## config.mk

```make
export PLATFORM = ihp-sg13g2
export DESIGN_NAME = moving_interpolator_flat
export DESIGN_NICKNAME = d
export VERILOG_FILES = /design/src/rtl/moving_interpolator_if.sv /design/src/rtl/moving_interpolator.sv /design/src/flat_wrapper.sv
export SDC_FILE = /design/constraint.sdc
export NUM_CORES = 1
export LEC_CHECK = 0
export CAP_MARGIN = 30
export CORE_MARGIN = 17
export CORE_UTILIZATION = 65
export CTS_CLUSTER_DIAMETER = 80
export CTS_CLUSTER_SIZE = 4
export DETAILED_ROUTE_END_ITERATION = 8
export DONT_BUFFER_PORTS = 1
export PLACE_DENSITY = 0.83
export SETUP_SLACK_MARGIN = 0.2
export SYNTH_ARGS = -nofsm -noshare
export SYNTH_HDL_FRONTEND = slang
export SYNTH_SLANG_ARGS = --single-unit
export TNS_END_PERCENT = 100
```

## constraint.sdc

```tcl
create_clock -name clk -period 5.3 [get_ports clk]
set_clock_uncertainty 0.15 [all_clocks]
set_input_delay 0.53 -clock clk [delete_from_list [all_inputs] [get_ports clk]]
set_output_delay 0.53 -clock clk [all_outputs]
set_load 0.02 [all_outputs]
```

## src/rtl/moving_interpolator_if.sv

```systemverilog
// Stream interface for moving_interpolator: sample input handshake, window
// selection and interpolated output handshake grouped on one bundle.
interface moving_interpolator_if #(
  parameter int SIZE_DATA   = 16,
  parameter int SIZE_WINDOW = 7
);
  logic [SIZE_DATA-1:0]   input_data;
  logic                   input_valid;
  logic                   input_ready;
  logic [SIZE_WINDOW-1:0] window_set;
  logic [SIZE_DATA-1:0]   output_data;
  logic                   output_valid;
  logic                   output_ready;

  // Block side.
  modport slave (
    input  input_data, input_valid, window_set, output_ready,
    output input_ready, output_data, output_valid
  );

  // Upstream/downstream driver side.
  modport master (
    output input_data, input_valid, window_set, output_ready,
    input  input_ready, output_data, output_valid
  );
endinterface

```

## src/rtl/moving_interpolator.sv

```systemverilog
// moving_interpolator: linear-interpolating upsampler. One signed sample per
// segment in, N = window_set samples out, walking from the previous sample
// towards the current one as prev + floor(i*diff/N).
// Optional build macro MOVING_INTERPOLATOR_ROUND_EN switches the per-beat
// division from floor to round-half-up.
module moving_interpolator #(
  parameter int SIZE_DATA   = 16,
  parameter int SIZE_WINDOW = 7
) (
  input  logic                 clk,
  input  logic                 reset,   // asynchronous, active low
  moving_interpolator_if.slave bus
);

  localparam int DW = SIZE_DATA + 1;                 // segment slope width
  localparam int PW = SIZE_DATA + SIZE_WINDOW + 1;   // accumulated i*diff
  localparam int KW = (SIZE_WINDOW > 1) ? $clog2(SIZE_WINDOW) : 1;

  typedef enum logic [1:0] {
    S_FIRST = 2'd0,
    S_WAIT  = 2'd1,
    S_EMIT  = 2'd2
  } state_t;

  state_t                        state_q, state_d;
  logic signed [SIZE_DATA-1:0]   prev_q, prev_d;
  logic signed [SIZE_DATA-1:0]   cur_q, cur_d;
  logic signed [DW-1:0]          diff_q, diff_d;
  logic signed [PW-1:0]          p_q, p_d;
  logic [SIZE_WINDOW-1:0]        cnt_q, cnt_d;
  logic [KW-1:0]                 k_seg_q, k_seg_d;

  logic [KW-1:0]                 k_calc;
  logic [SIZE_WINDOW-1:0]        n_last;
  logic signed [PW-1:0]          p_adj;
  logic signed [PW-1:0]          p_shift;
  logic signed [PW-1:0]          sum;
  logic                          emit;

  // Decode window_set to log2; anything that is not a single set bit maps to N = 1.
  always_comb begin
    k_calc = '0;
    for (int i = 0; i < SIZE_WINDOW; i++) begin
      if (bus.window_set == (SIZE_WINDOW'(1) << i)) k_calc = KW'(i);
    end
  end

  // Interpolated output: prev plus the accumulated slope divided by N via shift.
  always_comb begin
    n_last = (SIZE_WINDOW'(1) << k_seg_q) - SIZE_WINDOW'(1);
`ifdef MOVING_INTERPOLATOR_ROUND_EN
    // N>>1 is zero for N = 1, so pass-through needs no special case.
    p_adj  = p_q + PW'((SIZE_WINDOW'(1) << k_seg_q) >> 1);
`else
    p_adj  = p_q;
`endif
    p_shift = p_adj >>> k_seg_q;
    sum     = PW'(prev_q) + p_shift;
  end

  assign emit             = (state_q == S_EMIT);
  assign bus.output_valid = emit;
  // Forced to zero outside EMIT so the bus idles at 0 (including in reset).
  assign bus.output_data  = emit ? sum[SIZE_DATA-1:0] : '0;
  // Held low while reset is asserted even though the FSM sits in FIRST.
  assign bus.input_ready  = reset && (state_q != S_EMIT);

  // Next-state and datapath update for the FIRST/WAIT/EMIT segment machine.
  always_comb begin
    state_d = state_q;
    prev_d  = prev_q;
    cur_d   = cur_q;
    diff_d  = diff_q;
    p_d     = p_q;
    cnt_d   = cnt_q;
    k_seg_d = k_seg_q;
    unique case (state_q)
      S_FIRST: begin
        // First sample only primes prev; nothing to interpolate yet.
        if (bus.input_valid) begin
          prev_d  = $signed(bus.input_data);
          state_d = S_WAIT;
        end
      end
      S_WAIT: begin
        if (bus.input_valid) begin
          cur_d   = $signed(bus.input_data);
          diff_d  = DW'($signed(bus.input_data)) - DW'(prev_q);
          p_d     = '0;
          cnt_d   = '0;
          k_seg_d = k_calc;   // window is frozen for the whole segment
          state_d = S_EMIT;
        end
      end
      S_EMIT: begin
        if (bus.output_ready) begin
          if (cnt_q == n_last) begin
            // Next segment starts exactly on the sample we were heading for.
            prev_d  = cur_q;
            state_d = S_WAIT;
          end else begin
            p_d   = p_q + PW'(diff_q);
            cnt_d = cnt_q + SIZE_WINDOW'(1);
          end
        end
      end
      default: state_d = S_FIRST;
    endcase
  end

  // State and datapath registers; reset discards any partial segment.
  always_ff @(posedge clk or negedge reset) begin
    if (!reset) begin
      state_q <= S_FIRST;
      prev_q  <= '0;
      cur_q   <= '0;
      diff_q  <= '0;
      p_q     <= '0;
      cnt_q   <= '0;
      k_seg_q <= '0;
    end else begin
      state_q <= state_d;
      prev_q  <= prev_d;
      cur_q   <= cur_d;
      diff_q  <= diff_d;
      p_q     <= p_d;
      cnt_q   <= cnt_d;
      k_seg_q <= k_seg_d;
    end
  end

endmodule

```

## src/flat_wrapper.sv

```systemverilog
// flat-port wrapper written by rule: the top's interface ports become plain ports
module moving_interpolator_flat 
#(
  parameter int SIZE_DATA   = 16,
  parameter int SIZE_WINDOW = 7
)
  (clk, reset, bus_input_data, bus_input_valid, bus_window_set, bus_output_ready, bus_input_ready, bus_output_data, bus_output_valid);
  moving_interpolator_if #(.SIZE_DATA(SIZE_DATA), .SIZE_WINDOW(SIZE_WINDOW)) bus_i ();
  input  logic clk;
  input  logic reset;
  input wire logic [$bits(bus_i.input_data)-1:0] bus_input_data;
  input wire logic [$bits(bus_i.input_valid)-1:0] bus_input_valid;
  input wire logic [$bits(bus_i.window_set)-1:0] bus_window_set;
  input wire logic [$bits(bus_i.output_ready)-1:0] bus_output_ready;
  output wire logic [$bits(bus_i.input_ready)-1:0] bus_input_ready;
  output wire logic [$bits(bus_i.output_data)-1:0] bus_output_data;
  output wire logic [$bits(bus_i.output_valid)-1:0] bus_output_valid;
  assign bus_i.input_data = bus_input_data;
  assign bus_i.input_valid = bus_input_valid;
  assign bus_i.window_set = bus_window_set;
  assign bus_i.output_ready = bus_output_ready;
  assign bus_input_ready = bus_i.input_ready;
  assign bus_output_data = bus_i.output_data;
  assign bus_output_valid = bus_i.output_valid;
  moving_interpolator #(.SIZE_DATA(SIZE_DATA), .SIZE_WINDOW(SIZE_WINDOW)) u_core (.clk(clk), .reset(reset), .bus(bus_i));
endmodule
```

## ihp-sg13g2_excerpts/config.mk

```make
# Excerpt of ihp-sg13g2/config.mk
# The design's config.mk overrides what is set with ?=.
export DONT_USE_CELLS += \
sg13g2_lgcp_1 \
sg13g2_sighold \
sg13g2_slgcp_1 \
sg13g2_dfrbp_2
export IO_PLACER_V ?= Metal2
export IO_PLACER_H ?= Metal3
export CORE_MARGIN ?= 17.5
export PLACE_DENSITY ?= 0.65
export MIN_ROUTING_LAYER    ?= Metal2
export MAX_ROUTING_LAYER    ?= Metal5
```

## ihp-sg13g2_excerpts/tech.lef

```lef
# Excerpt of ihp-sg13g2/lef/sg13g2_tech.lef
LAYER Metal2
  TYPE ROUTING ;
  DIRECTION VERTICAL ;
  PITCH 0.48 ;
  WIDTH 0.20 ;
END Metal2
LAYER Metal3
  TYPE ROUTING ;
  DIRECTION HORIZONTAL ;
  PITCH 0.42 ;
  WIDTH 0.20 ;
END Metal3
LAYER Metal4
  TYPE ROUTING ;
  DIRECTION VERTICAL ;
  PITCH 0.48 ;
  WIDTH 0.20 ;
END Metal4
LAYER Metal5
  TYPE ROUTING ;
  DIRECTION HORIZONTAL ;
  PITCH 0.42 ;
  WIDTH 0.20 ;
END Metal5
# Excerpt of ihp-sg13g2/lef/sg13g2_stdcell.lef
SITE CoreSite
  CLASS CORE ;
  SIZE 0.48 BY 3.78 ;
END CoreSite
```

## ihp-sg13g2_excerpts/setRC.tcl

```tcl
# Excerpt of ihp-sg13g2/setRC.tcl
# Resistance in kohm and capacitance in pF, per um of wire. Final timing uses extracted values instead.
set_layer_rc -layer Metal2 -resistance 2.53519E-03 -capacitance 1.69121E-04
set_layer_rc -layer Metal3 -resistance 1.54329E-03 -capacitance 1.82832E-04
set_layer_rc -layer Metal4 -resistance 6.31424E-04 -capacitance 1.66454E-04
set_layer_rc -layer Metal5 -resistance 6.84051E-04 -capacitance 8.57431E-05
set_wire_rc -signal -resistance 2.07259E-03 -capacitance 1.73072E-04
set_wire_rc -clock -resistance 2.48603E-03 -capacitance 1.44812E-04
```

## ihp-sg13g2_excerpts/cells.lib

```liberty
/* An excerpt, not the whole library; the values are those that the flow read. It holds, for a
   selection of cell families, the type with the most instances after synthesis of the first run. It
   also covers part of the worst setup path after synthesis of the first run. Some of that path's
   arcs have their delay table, with only the index points near the path's slews and loads. Where
   several tables fit an arc's edges, the slowest sets its delay; tables that set no delay on this
   path are left out. Other cells, attributes and tables are omitted. */
/* ihp-sg13g2/lib/sg13g2_stdcell_typ_1p20V_25C.lib */
library (sg13g2_stdcell_typ_1p20V_25C) {
  delay_model : table_lookup;
  capacitive_load_unit (1,pf);
  leakage_power_unit : "1pW";
  time_unit : "1ns";
  voltage_unit : "1V";
  nom_temperature : 25;
  nom_voltage : 1.2;
  operating_conditions (sg13g2_stdcell_typ_1p20V_25C) {
    process : 1;
    temperature : 25;
    voltage : 1.2;
  }
  lu_table_template (TIMING_DELAY_7x7ds1) {
    variable_1 : input_net_transition;
    variable_2 : total_output_net_capacitance;
  }
  cell (sg13g2_a221oi_1) {
    area : 14.5152;
    pin (Y) {
      direction : "output";
      function : "!((A1*A2)+(B1*B2)+C1)";
      max_capacitance : 0.3;
      timing () {
        related_pin : "C1";
        timing_sense : negative_unate;
        timing_type : combinational;
        when : "(!A1 * !A2 * B1 * !B2)";
        cell_rise (TIMING_DELAY_7x7ds1) {
          index_1 ("0.0186, 0.0966, 0.174");
          index_2 ("0.001, 0.0234");
          values ( \
            "0.0608354, 0.227885", \
            "0.0892334, 0.26018", \
            "0.109292, 0.292247" \
          );
        }
      }
    }
    pin (A1) {
      direction : "input";
      capacitance : 0.00296655;
    }
    pin (A2) {
      direction : "input";
      capacitance : 0.00300247;
    }
    pin (B1) {
      direction : "input";
      capacitance : 0.00292453;
    }
    pin (B2) {
      direction : "input";
      capacitance : 0.00302059;
    }
    pin (C1) {
      direction : "input";
      capacitance : 0.0028559;
    }
  }
  cell (sg13g2_and3_2) {
    area : 12.7008;
    pin (X) {
      direction : "output";
      function : "(A*B*C)";
      max_capacitance : 0.6;
      timing () {
        related_pin : "C";
        timing_sense : positive_unate;
        timing_type : combinational;
        cell_rise (TIMING_DELAY_7x7ds1) {
          index_1 ("0.0186, 0.0966, 0.174");
          index_2 ("0.001, 0.0468");
          values ( \
            "0.125011, 0.213921", \
            "0.155033, 0.24422", \
            "0.177916, 0.268346" \
          );
        }
      }
    }
    pin (A) {
      direction : "input";
      capacitance : 0.00255446;
    }
    pin (B) {
      direction : "input";
      capacitance : 0.00252396;
    }
    pin (C) {
      direction : "input";
      capacitance : 0.00252784;
    }
  }
  cell (sg13g2_buf_16) {
    area : 45.36;
    pin (X) {
      direction : "output";
      function : "A";
      max_capacitance : 4.8;
      timing () {
        related_pin : "A";
        timing_sense : positive_unate;
        timing_type : combinational;
        cell_rise (TIMING_DELAY_7x7ds1) {
          index_1 ("0.0186, 0.0966");
          index_2 ("0.001, 0.3744, 0.624");
          values ( \
            "0.0559696, 0.129942, 0.174003", \
            "0.09361, 0.168776, 0.212744" \
          );
        }
      }
    }
    pin (A) {
      direction : "input";
      capacitance : 0.0170499;
    }
  }
  cell (sg13g2_dfrbpq_1) {
    area : 48.9888;
    cell_leakage_power : 510.516;
    pin (Q) {
      direction : "output";
      function : "IQ";
      max_capacitance : 0.3;
      timing () {
        related_pin : "CLK";
        timing_sense : non_unate;
        timing_type : rising_edge;
        cell_rise (TIMING_DELAY_7x7ds1) {
          index_1 ("0.0186, 0.0966");
          index_2 ("0.001, 0.0234, 0.039");
          values ( \
            "0.156312, 0.221556, 0.264872", \
            "0.193883, 0.259702, 0.303134" \
          );
        }
      }
    }
    pin (CLK) {
      direction : "input";
      capacitance : 0.00276968;
    }
    pin (D) {
      direction : "input";
      capacitance : 0.00141962;
    }
    pin (RESET_B) {
      direction : "input";
      capacitance : 0.00508666;
    }
    ff (IQ,IQN) {
      clear : "RESET_B'";
      clocked_on : "CLK";
      next_state : "D";
    }
  }
  cell (sg13g2_mux2_2) {
    area : 19.9584;
    pin (X) {
      direction : "output";
      function : "(!S*A0)+(S*A1)";
      max_capacitance : 0.6;
      timing () {
        related_pin : "S";
        timing_sense : negative_unate;
        timing_type : combinational;
        when : "(A0 * !A1)";
        cell_fall (TIMING_DELAY_7x7ds1) {
          index_1 ("0.0186, 0.0966");
          index_2 ("0.001, 0.0468, 0.078");
          values ( \
            "0.15996, 0.238554, 0.27659", \
            "0.193317, 0.272163, 0.310003" \
          );
        }
      }
    }
    pin (A0) {
      direction : "input";
      capacitance : 0.00277208;
    }
    pin (A1) {
      direction : "input";
      capacitance : 0.00287527;
    }
    pin (S) {
      direction : "input";
      capacitance : 0.00504218;
    }
  }
  cell (sg13g2_nand2_1) {
    area : 7.2576;
    cell_leakage_power : 81.2456;
    pin (Y) {
      direction : "output";
      function : "!(A*B)";
      max_capacitance : 0.3;
    }
    pin (A) {
      direction : "input";
      capacitance : 0.00288593;
    }
    pin (B) {
      direction : "input";
      capacitance : 0.00297812;
    }
  }
  cell (sg13g2_nor2_1) {
    area : 7.2576;
    cell_leakage_power : 82.9235;
    pin (Y) {
      direction : "output";
      function : "!(A+B)";
      max_capacitance : 0.3;
    }
    pin (A) {
      direction : "input";
      capacitance : 0.00304068;
    }
    pin (B) {
      direction : "input";
      capacitance : 0.00291906;
    }
  }
  cell (sg13g2_o21ai_1) {
    area : 9.072;
    cell_leakage_power : 126.64;
    pin (Y) {
      direction : "output";
      function : "!((A1+A2)*B1)";
      max_capacitance : 0.3;
      timing () {
        related_pin : "B1";
        timing_sense : negative_unate;
        timing_type : combinational;
        when : "(!A1 * A2)";
        cell_fall (TIMING_DELAY_7x7ds1) {
          index_1 ("0.0186, 0.0966");
          index_2 ("0.001, 0.0234");
          values ( \
            "0.0305325, 0.125421", \
            "0.0513187, 0.164905" \
          );
        }
      }
    }
    pin (A1) {
      direction : "input";
      capacitance : 0.00337155;
    }
    pin (A2) {
      direction : "input";
      capacitance : 0.0033406;
    }
    pin (B1) {
      direction : "input";
      capacitance : 0.00320963;
    }
  }
  cell (sg13g2_or3_1) {
    area : 12.7008;
    pin (X) {
      direction : "output";
      function : "(A+B+C)";
      max_capacitance : 0.3;
      timing () {
        related_pin : "A";
        timing_sense : positive_unate;
        timing_type : combinational;
        cell_fall (TIMING_DELAY_7x7ds1) {
          index_1 ("0.0186, 0.0966, 0.174");
          index_2 ("0.001, 0.0234");
          values ( \
            "0.132965, 0.207909", \
            "0.159973, 0.235072", \
            "0.178827, 0.255109" \
          );
        }
      }
    }
    pin (A) {
      direction : "input";
      capacitance : 0.00259423;
    }
    pin (B) {
      direction : "input";
      capacitance : 0.00252763;
    }
    pin (C) {
      direction : "input";
      capacitance : 0.00240308;
    }
  }
}
```

== Cells and area after synthesis of the first run, for the excerpt's cell types ==
Instances and area
  o21ai_1: number 111, total area 1007.0 sq um
  nand2_1: number 89, total area 645.9 sq um
  nor2_1: number 86, total area 624.2 sq um
  dfrbpq_1: number 84, total area 4115.1 sq um
  mux2_2: number 12, total area 239.5 sq um
  a221oi_1: number 12, total area 174.2 sq um
  or3_1: number 7, total area 88.9 sq um
  buf_16: number 4, total area 181.4 sq um
  and3_2: number 2, total area 25.4 sq um
  other types (33): number 468, total area 5644.2 sq um
  all cells: number 875, total area 12745.8 sq um

== Worst setup path after synthesis of the first run, arc by arc ==
OpenSTA, ideal clock, no wires.
Start of the path
  path type: register -> output
  launch clock arrival: 0.0000 ns
Arcs
  dfrbpq_1: arc CLK->Q, edges rise->rise, input slew 0.0000 ns, fanout 1, output load 0.0173 pF, cell delay 0.1948 ns
  buf_16: arc A->X, edges rise->rise, input slew 0.0798 ns, fanout 9, output load 0.0635 pF, cell delay 0.0981 ns
  mux2_2: arc S->X, edges rise->fall, input slew 0.0322 ns, fanout 3, output load 0.0084 pF, cell delay 0.1784 ns
  mux4_1: arc A3->X, edges fall->fall, input slew 0.0449 ns, fanout 1, output load 0.0084 pF, cell delay 0.2088 ns
  buf_8: arc A->X, edges fall->fall, input slew 0.0551 ns, fanout 7, output load 0.0216 pF, cell delay 0.0877 ns
  and2_1: arc B->X, edges fall->fall, input slew 0.0249 ns, fanout 1, output load 0.0028 pF, cell delay 0.0688 ns
  a221oi_1: arc C1->Y, edges fall->rise, input slew 0.0207 ns, fanout 2, output load 0.0049 pF, cell delay 0.0906 ns
  and3_1: arc A->X, edges rise->rise, input slew 0.1319 ns, fanout 2, output load 0.0062 pF, cell delay 0.1499 ns
  a221oi_1: arc A2->Y, edges rise->fall, input slew 0.0466 ns, fanout 3, output load 0.0096 pF, cell delay 0.1062 ns
  o21ai_1: arc A1->Y, edges fall->rise, input slew 0.1034 ns, fanout 1, output load 0.0026 pF, cell delay 0.1084 ns
  and3_2: arc C->X, edges rise->rise, input slew 0.0751 ns, fanout 1, output load 0.0087 pF, cell delay 0.1618 ns
  buf_8: arc A->X, edges rise->rise, input slew 0.0452 ns, fanout 6, output load 0.0210 pF, cell delay 0.0766 ns
  o21ai_1: arc B1->Y, edges rise->fall, input slew 0.0252 ns, fanout 1, output load 0.0024 pF, cell delay 0.0385 ns
  and4_1: arc C->X, edges fall->fall, input slew 0.0466 ns, fanout 1, output load 0.0026 pF, cell delay 0.0911 ns
  or3_1: arc A->X, edges fall->fall, input slew 0.0235 ns, fanout 1, output load 0.0084 pF, cell delay 0.1595 ns
  buf_8: arc A->X, edges fall->fall, input slew 0.0505 ns, fanout 5, output load 0.0182 pF, cell delay 0.0843 ns
  a21o_1: arc A1->X, edges fall->fall, input slew 0.0235 ns, fanout 1, output load 0.0031 pF, cell delay 0.0999 ns
  o21ai_1: arc B1->Y, edges fall->rise, input slew 0.0284 ns, fanout 1, output load 0.0051 pF, cell delay 0.0438 ns
  mux2_1: arc S->X, edges rise->fall, input slew 0.0904 ns, fanout 1, output load 0.0200 pF, cell delay 0.2253 ns
At the end point
  arrival: 2.2727 ns
  required time: 4.6200 ns
  path slack: 2.3473 ns

==> impl_metrics.env, run 1 <==
export IMPL_result_of_the_run="finished with violations"
export IMPL_violations_in_the_final_reports="max-fanout violations"
export IMPL_critPathLaunch="u_core.k_seg_q[0]"
export IMPL_cts_reportedPaths_clkPinSlew_ns=0.03
export IMPL_worst_ep_arrival_time_ns=3.29
export IMPL_clock_power_share=0.213
export IMPL_grt_start_max_net_pins=86
export IMPL_p_int_mw=2.15
export IMPL_core_area_um2=19000
export IMPL_rrSetupSlack_ns=2.58
export IMPL_hp_class="reg2reg"
export IMPL_yosysUniqueCellTypes=42
export IMPL_cpPeakStageDelay_ns=0.31
export IMPL_crit_path_cell_trace="buf_1 > buf_1 > mux4_1 > nand2_1 > nand2_2 > a221oi_1 > and3_1 > a221oi_1 > o21ai_1 > and3_2 > o21ai_1 > and4_1 > or3_1 > a21o_1 > o21ai_1 > mux2_1"
export IMPL_vias=6126
export IMPL_required_ns=4.62
export IMPL_antenna_found_initial=0
export IMPL_chipWidth_um=174
export IMPL_die_h_um=174
export IMPL_finalHoldViolCount=0
export IMPL_track_usage=0.105
export IMPL_worst_slack_ns=1.33
export IMPL_numCtsBuffers=17
export IMPL_place_congestion=0.516
export IMPL_crit_path_top_delay_cell="sg13g2_mux4_1"
export IMPL_main_synth_ff_type="sg13g2_dfrbpq_1"
export IMPL_antenna_diode_count=0
export IMPL_cpMostUsedCell="sg13g2_o21ai_1"
export IMPL_path_class="reg2out"
export IMPL_reg_to_reg_end="u_core.p_adj[22]"
export IMPL_syn_area_um2=12700
export IMPL_route_detailed_drc=0
export IMPL_totalWireLength_um=23800
export IMPL_post_route_cells_drive_above_1_share=0.0531
export IMPL_cts_setup_buffers=0
export IMPL_final_net_count=884
export IMPL_mostFrequentLayoutCell="sg13g2_o21ai_1"
export IMPL_power_leakage_nw=474
export IMPL_yosys_register_bits=84
export IMPL_comb_power_share=0.356
export IMPL_floorplan_die_area_um2=30300
export IMPL_numPortBuffers=0
export IMPL_timing_worst_slew_pin_value_ns=0.381
export IMPL_min_period_over_period=0.749
export IMPL_wire_per_inst_um=27.4
export IMPL_clk_latency_ns=0.30
export IMPL_worstSetupEndpoint="bus_output_data[13]"
export IMPL_placement_rows=36
export IMPL_postCtsResizedCells=0
export IMPL_first_global_vias=5726
export IMPL_fanout_violations=1
export IMPL_setup_worst_path_start_class="flip-flop"
export IMPL_drtPass1Iterations=5
export IMPL_drt_antenna_net_count=0
export IMPL_ys_seq_area_frac=0.323
export IMPL_finalPower_mw=3.20
export IMPL_top_level_ports=45
export IMPL_synthesis_yosys_warnings=1
export IMPL_tapCellCount=0
export IMPL_rsz0062_at_grt="false"
export IMPL_power_per_cell_area_nw_per_um2=249
export IMPL_final_max_slew_viol_count=0
export IMPL_cap_violations=0
export IMPL_worst_r2r_cell_count=14
export IMPL_flow_area_growth_from_synthesis_pct=0.541
export IMPL_max_vdd_ir_drop_v=0.00553
export IMPL_dp_worst_setup_slack_ns=1.66
export IMPL_htree_num_levels=4
export IMPL_cts_tree="done"
export IMPL_max_slew_margin=0.848
export IMPL_power_switching_mw=1.05
export IMPL_hpwl_um=18000
export IMPL_timing_fmax_ghz=0.252
export IMPL_max_clock_path_buffers=2
export IMPL_setup_total_negative_slack_ns=0
export IMPL_globalRoute_totalOverflow=0
export IMPL_wire_length_of_the_first_global_routing_pass_um=37900
export IMPL_routed_via_density=7.07
export IMPL_start_util=0.671
export IMPL_worstReg2RegStart="u_core.p_adj[0]"
export IMPL_period_minus_slack_ns=3.97
export IMPL_drtIter0Drc=467
export IMPL_seqPwrFrac=0.431
export IMPL_power_share_switching=0.329
export IMPL_timing_critical_path_to_type="output pin"
export IMPL_most_frequent_cells_in_the_layout="111 x sg13g2_o21ai_1, 89 x sg13g2_nand2_1, 86 x sg13g2_nor2_1, 84 x sg13g2_dfrbpq_1, 55 x sg13g2_xnor2_1"
export IMPL_cts_root_buffer_cell="sg13g2_buf_8"
export IMPL_avgSynthCellArea_um2=14.6
export IMPL_worstPathMaxFanout=8
export IMPL_number_of_nets_produced_by_synthesis=902
export IMPL_tritoncts_num_sinks=84
export IMPL_cts_hold_buf=0
export IMPL_setup_viol=0
export IMPL_netlist_instances=875
state kept, by name, indices dropped and copies added, names as in the netlist:
| register | flops |
|---|---|
| u_core.k_seg_q | 3 |
| u_core.prev_q | 16 |
| u_core.state_q | 2 |
| u_core.cur_q | 16 |
| u_core.p_adj | 23 |
| u_core.diff_q | 17 |
| u_core.cnt_q | 7 |
power by group through the flow:
stage                     registers [mW]  clock network [mW]  logic (mW)
after floorplan                     1.26                   0        1.08
after global placement              1.37                   0        1.06
after detailed placement            1.38                   0        1.11
after CTS                           1.37               0.684        1.13
after global routing                1.40               0.712        1.25
final                               1.38               0.681        1.14
Yosys cell counts, types with 16 or more instances:
cell type	number	share of area
sg13g2_nand2b_1	17	0.012
sg13g2_buf_8	16	0.030
sg13g2_and2_1	31	0.022
sg13g2_nor3_1	24	0.017
sg13g2_a21o_1	19	0.019
sg13g2_xor2_1	23	0.026
sg13g2_a21oi_1	50	0.036
sg13g2_buf_1	50	0.028
sg13g2_nor2_1	86	0.049
sg13g2_dfrbpq_1	84	0.32
sg13g2_nand2_1	89	0.051
sg13g2_inv_1	34	0.015
sg13g2_mux2_1	44	0.063
sg13g2_o21ai_1	111	0.079
sg13g2_xnor2_1	55	0.063
cell families after synthesis:
kind of cell | synth area share
AO/OA/AOI/OAI | 0.160
multiplexers | 0.108
flip-flops | 0.323
buffers and inverters | 0.0987
AND/OR/NAND/NOR | 0.221
XOR/XNOR | 0.0888
worst min-delay path by stage:
stage,cells past startpoint,start,slack [ns],to
3_5_place_dp,2,u_core.cur_q[14],0.13,u_core.cur_q[14]
5_1_grt,2,u_core.cur_q[14],0.15,u_core.cur_q[14]
4_1_cts,2,u_core.cur_q[14],0.14,u_core.cur_q[14]
3_3_place_gp,2,u_core.cur_q[9],0.12,u_core.cur_q[9]
2_1_floorplan,2,u_core.cur_q[14],0.11,u_core.cur_q[14]
6_report,2,u_core.cur_q[8],0.14,u_core.cur_q[8]
worst max-delay path, delay by kind of cell (launching register included):
family / cells / cell delay, ns
and+or+nand+nor: 6 / 0.90
AOI/OAI and AO/OA: 6 / 0.69
muxes: 2 / 0.55
buffers and inverters: 2 / 0.54
DFF: 1 / 0.30
metal layers:
layer	track usage	up-vias	wire (µm)
Metal4	0.00357	0	1260
Metal2	0.279	2865	12400
Metal3	0.155	245	10100
Metal5	0	-	0
Metal1	-	3016	-
stage by stage:
stage / cells / area [µm²] / hold slack (ns) / util
after floorplan: 875 / 12700 / 0.113 / -
after global placement: 838 / 12000 / 0.125 / 0.631
after detailed placement: 838 / 12000 / 0.129 / 0.631
after CTS: 867 / 12800 / 0.136 / 0.674
after global routing: 867 / 12800 / 0.153 / 0.674
final: 867 / 12800 / 0.135 / 0.674
final cells by class:
cell class | count | area (µm²)
timing repair buffer | 44 | 319
clock inverter | 12 | 65.3
fill | 883 | 6190
inverter | 35 | 192
multi-input combinational | 675 | 7370
sequential | 84 | 4120
clock buffer | 17 | 749
(Power assumes the default switching activity.)
==> inputs of run 2 (changes only) <==
- CORE_UTILIZATION: 65 -> 59
- PLACE_DENSITY: 0.83 -> 0.79
- clock period: 5.3 -> 3.55 ns (I/O delays scaled with it)
==> impl_metrics.env, run 2 (synthesis results as in run 1) <==
export IMPL_result_of_the_run="finished with violations"
export IMPL_violations_in_the_final_reports="max-fanout violations"
export IMPL_vias=6140
export IMPL_start_util=0.606
export IMPL_grt_start_max_net_pins=86
export IMPL_hp_class="in2async"
export IMPL_place_congestion=0.502
export IMPL_rsz0062_at_grt="false"
export IMPL_required_ns=3.04
export IMPL_first_global_vias=5870
export IMPL_finalPower_mw=4.79
export IMPL_mostFrequentLayoutCell="sg13g2_o21ai_1"
export IMPL_setup_viol=0
export IMPL_numCtsBuffers=17
export IMPL_chipWidth_um=181
export IMPL_drtIter0Drc=405
export IMPL_final_net_count=906
export IMPL_timing_critical_path_to_type="output pin"
export IMPL_htree_num_levels=4
export IMPL_power_leakage_nw=582
export IMPL_post_route_cells_drive_above_1_share=0.0641
export IMPL_setup_total_negative_slack_ns=0
export IMPL_die_h_um=181
export IMPL_core_area_um2=21000
export IMPL_timing_fmax_ghz=0.313
export IMPL_finalHoldViolCount=0
export IMPL_max_clock_path_buffers=2
export IMPL_path_class="reg2out"
export IMPL_period_minus_slack_ns=3.20
export IMPL_drtPass1Iterations=5
export IMPL_drt_antenna_net_count=0
export IMPL_rrSetupSlack_ns=0.88
export IMPL_finalCoreUtilization=0.624
export IMPL_final_standard_cell_count_with_taps_included_and_fillers_excluded=889
export IMPL_tapCellCount=0
export IMPL_cap_violations=0
export IMPL_antenna_found_initial=0
export IMPL_route_detailed_drc=0
export IMPL_max_vdd_ir_drop_v=0.00386
export IMPL_reg_to_reg_end="u_core.diff_q[16]"
export IMPL_largest_register_ff_count=23
export IMPL_setup_worst_path_start_class="flip-flop"
export IMPL_timing_worst_slew_pin_value_ns=0.454
export IMPL_cts_reportedPaths_clkPinSlew_ns=0.03
export IMPL_routed_via_density=6.91
export IMPL_dp_worst_setup_slack_ns=0.337
export IMPL_totalWireLength_um=23800
export IMPL_worstPathMaxFanout=8
export IMPL_fanout_violations=2
export IMPL_worst_ep_arrival_time_ns=2.69
export IMPL_wire_length_of_the_first_global_routing_pass_um=38000
export IMPL_hpwl_um=17300
export IMPL_floorplan_die_area_um2=32800
export IMPL_cts_root_buffer_cell="sg13g2_buf_8"
export IMPL_min_period_over_period=0.900
export IMPL_placement_rows=38
export IMPL_top_level_ports=45
export IMPL_numPortBuffers=0
export IMPL_antenna_diode_count=0
export IMPL_worst_r2r_cell_count=13
export IMPL_most_frequent_cells_in_the_layout="111 x sg13g2_o21ai_1, 88 x sg13g2_nand2_1, 84 x sg13g2_nor2_1, 81 x sg13g2_dfrbpq_1, 55 x sg13g2_xnor2_1"
export IMPL_power_per_cell_area_nw_per_um2=365
export IMPL_wire_per_inst_um=26.7
export IMPL_globalRoute_totalOverflow=0
export IMPL_critPathLaunch="u_core.k_seg_q[0]"
export IMPL_track_usage=0.0977
export IMPL_final_max_slew_viol_count=0
export IMPL_dpl_cell_count=839
export IMPL_cts_tree="done"
export IMPL_max_slew_margin=0.819
export IMPL_clk_latency_ns=0.31
export IMPL_worstReg2RegStart="u_core.prev_q[0]"
export IMPL_flow_area_growth_from_synthesis_pct=2.90
export IMPL_tritoncts_num_sinks=84
export IMPL_worst_slack_ns=0.354
==> run 2: changes by cell type in the layout (fill, tap and decap cells not counted), sizes merged <==
cell / before / now
dlygate4sd3: 0 / 9
buf: 61 / 74
==> run 2: cell type report <==
| class | count | area [µm²] |
|---|---|---|
| timing repair buffer | 66 | 602 |
| clock inverter | 12 | 65.3 |
| multi-input combinational | 675 | 7390 |
| sequential | 84 | 4120 |
| clock buffer | 17 | 749 |
| fill | 1047 | 7910 |
| inverter | 35 | 192 |
==> run 2: what timing repair did <==
action / CTS / global route
resized for setup: 6 / 9
pin swaps: 1 / 6
hold buffers: 0 / 9
endpoints found under the hold margin: 0 / 6
setup buffers: 2 / 10
endpoints found under the setup margin: 5 / 5
==> run 2: worst max-delay path by stage <==
stage	to	slack, ns
global route	bus_output_data[13]	0.18
global placement	bus_output_data[13]	0.50
floorplan	bus_output_data[13]	0.77
finish	bus_output_data[13]	0.35
detailed placement	bus_output_data[13]	0.34
CTS	bus_output_data[13]	0.21
==> run 2: layer usage <==
metal	GRT usage	vias up	wire, µm
Metal3	0.139	282	9730
Metal1	-	3061	-
Metal4	0.00768	5	1730
Metal2	0.260	2792	12300
Metal5	0	-	7
==> run 2: worst max-delay path: stages (launching register included) <==
cell and delay (ns):
sg13g2_dfrbpq_2 0.24, sg13g2_buf_8 0.12, sg13g2_mux2_1 0.17, sg13g2_a22oi_1 0.20, sg13g2_nand2_2 0.11, sg13g2_a221oi_1 0.18, sg13g2_and4_1 0.18, sg13g2_a221oi_1 0.11
sg13g2_o21ai_1 0.11, sg13g2_and3_2 0.20, sg13g2_o21ai_1 0.08, sg13g2_and4_1 0.11, sg13g2_or3_1 0.18, sg13g2_a21o_1 0.14, sg13g2_o21ai_1 0.05, sg13g2_mux2_2 0.23
==> run 2: power by group <==
| group | switching, mW | internal [mW] |
|---|---|---|
| sequential | 0.277 | 1.77 |
| combinational | 0.964 | 0.764 |
| clock | 0.322 | 0.685 |
==> run 2: stage by stage <==
stage / hold WS [ns] / cell area (µm²)
detailed placement: 0.128 / 12000
floorplan: 0.113 / 12700
global placement: 0.125 / 12000
global route: 0.00385 / 13100
finish: 0.0119 / 13100
CTS: 0.0117 / 12900
==> inputs of run 3 (changes only) <==
- CTS_BUF_LIST: not set -> sg13g2_buf_4 sg13g2_buf_8 sg13g2_buf_16
- SETUP_SLACK_MARGIN: 0.2 -> 0.3
==> impl_metrics.env, run 3 (synthesis results as in run 1) <==
export IMPL_setup_total_negative_slack_ns=0
export IMPL_crit_path_cell_trace="buf_8 > mux2_2 > mux4_1 > and2_1 > a221oi_1 > and4_1 > a221oi_1 > o21ai_1 > and3_2 > o21ai_1 > and4_1 > or3_1 > a21o_1 > o21ai_1 > mux2_2"
export IMPL_timing_worst_slew_pin_value_ns=0.453
export IMPL_drt_antenna_net_count=0
export IMPL_numPortBuffers=0
export IMPL_cap_violations=0
export IMPL_tapCellCount=0
export IMPL_wire_per_inst_um=26.8
export IMPL_path_class="reg2out"
export IMPL_worstPathMaxFanout=8
export IMPL_routed_via_density=6.91
export IMPL_cpPeakStageDelay_ns=0.24
export IMPL_rsz0062_at_grt="true"
export IMPL_track_usage=0.0980
export IMPL_cpMostUsedCell="sg13g2_o21ai_1"
export IMPL_setup_viol=0
export IMPL_htree_num_levels=4
export IMPL_route_detailed_drc=0
export IMPL_core_area_um2=21000
export IMPL_worst_ep_arrival_time_ns=2.69
export IMPL_drtIter0Drc=397
export IMPL_clk_latency_ns=0.31
export IMPL_min_period_over_period=0.900
export IMPL_hpwl_um=17300
export IMPL_antenna_found_initial=0
export IMPL_worst_slack_ns=0.356
export IMPL_max_clock_path_buffers=2
export IMPL_start_util=0.606
export IMPL_max_vdd_ir_drop_v=0.00266
export IMPL_crit_path_top_delay_cell="sg13g2_dfrbpq_2"
export IMPL_tritoncts_num_sinks=84
export IMPL_violations_in_the_final_reports="max-fanout violations"
export IMPL_fanout_violations=2
export IMPL_power_per_cell_area_nw_per_um2=365
export IMPL_finalPower_mw=4.79
export IMPL_crit_family="simple AND/OR/NAND/NOR gates"
export IMPL_hp_class="in2async"
export IMPL_setup_worst_path_start_class="flip-flop"
export IMPL_floorplan_die_area_um2=32800
export IMPL_required_ns=3.04
export IMPL_die_h_um=181
export IMPL_final_net_count=908
export IMPL_totalWireLength_um=23900
export IMPL_finalHoldViolCount=0
export IMPL_timing_critical_path_to_type="output pin"
export IMPL_most_frequent_cells_in_the_layout="111 x sg13g2_o21ai_1, 88 x sg13g2_nand2_1, 82 x sg13g2_nor2_1, 81 x sg13g2_dfrbpq_1, 55 x sg13g2_xnor2_1"
export IMPL_antenna_diode_count=0
export IMPL_timing_fmax_ghz=0.313
export IMPL_final_max_slew_viol_count=0
export IMPL_hold_worst_slack_ns=0.0141
export IMPL_numCtsBuffers=17
export IMPL_result_of_the_run="finished with violations"
export IMPL_flow_area_growth_from_synthesis_pct=3.09
export IMPL_grt_start_max_net_pins=86
export IMPL_drtPass1Iterations=5
export IMPL_globalRoute_totalOverflow=0
export IMPL_period_minus_slack_ns=3.19
export IMPL_first_global_vias=5884
export IMPL_vias=6156
export IMPL_placement_rows=38
export IMPL_cts_reportedPaths_clkPinSlew_ns=0.03
export IMPL_chipWidth_um=181
export IMPL_max_slew_margin=0.819
export IMPL_mostFrequentLayoutCell="sg13g2_o21ai_1"
export IMPL_post_route_cells_drive_above_1_share=0.0673
export IMPL_largest_register_ff_count=23
export IMPL_place_congestion=0.502
export IMPL_power_leakage_nw=580
export IMPL_top_level_ports=45
export IMPL_cts_root_buffer_cell="sg13g2_buf_8"
export IMPL_dp_worst_setup_slack_ns=0.337
export IMPL_critPathBufInv=1
export IMPL_wire_length_of_the_first_global_routing_pass_um=38200
export IMPL_cts_tree="done"
[run 3: cell types whose count changed in the layout (fill, tap and decap cells not counted)]
| cell | previous run | this run |
|---|---|---|
| sg13g2_nor2_1 | 84 | 82 |
| sg13g2_nor2_2 | 3 | 5 |
| sg13g2_buf_1 | 53 | 54 |
| sg13g2_buf_2 | 1 | 2 |
[run 3: through the flow]
stage,cells,util,cell area [µm²]
after CTS,872,0.613,12900
after detailed placement,839,0.571,12000
after global routing,891,0.625,13100
final,891,0.625,13100
after global placement,839,0.571,12000
after floorplan,875,-,12700
[run 3: worst paths after layout]
check                                 endpoint  depth (start not counted)              start  slack (ns)
setup reg to reg             u_core.diff_q[16]                         13   u_core.prev_q[0]        0.87
hold reg to reg                u_core.cur_q[1]                          2    u_core.cur_q[1]        0.14
max in group asynchronous      u_core.cur_q[6]                          1              reset        2.49
setup / recovery           bus_output_data[13]                         15  u_core.k_seg_q[1]        0.36
min in group clk               u_core.cur_q[5]                          1  bus_input_data[5]        0.04
hold / removal                 u_core.cur_q[2]                          0              reset        0.01
[run 3: metal layers]
metal / part of all wire / vias to the layer above / GRT usage / wire length (µm)
Metal4: 0.073 / 3 / 0.00809 / 1750
Metal1: - / 3060 / - / -
Metal2: 0.52 / 2798 / 0.261 / 12400
Metal5: 0.00021 / - / 0 / 5
Metal3: 0.41 / 295 / 0.139 / 9790
[run 3: where the power goes]
part / internal, mW / switching [mW] / total (mW)
clock network: 0.684 / 0.320 / 1.00
logic: 0.765 / 0.968 / 1.73
registers: 1.77 / 0.280 / 2.05
total: 3.22 / 1.57 / 4.79
[run 3: what timing repair did]
| item | 4_1_cts | 5_1_grt |
|---|---|---|
| setup buffers | 4 | 10 |
| hold buffers | 0 | 9 |
| setup endpoints to repair | 6 | 5 |
| gates resized for setup | 11 | 7 |
| hold endpoints to repair | 0 | 6 |
| pin swaps | 3 | 4 |
[run 3: final cells by class]
cell class,count,area (µm²)
clock buffer,17,749
clock inverter,12,65.3
fill,1053,7890
inverter,35,192
multi-input combinational,675,7390
sequential,84,4120
timing repair buffer,68,619
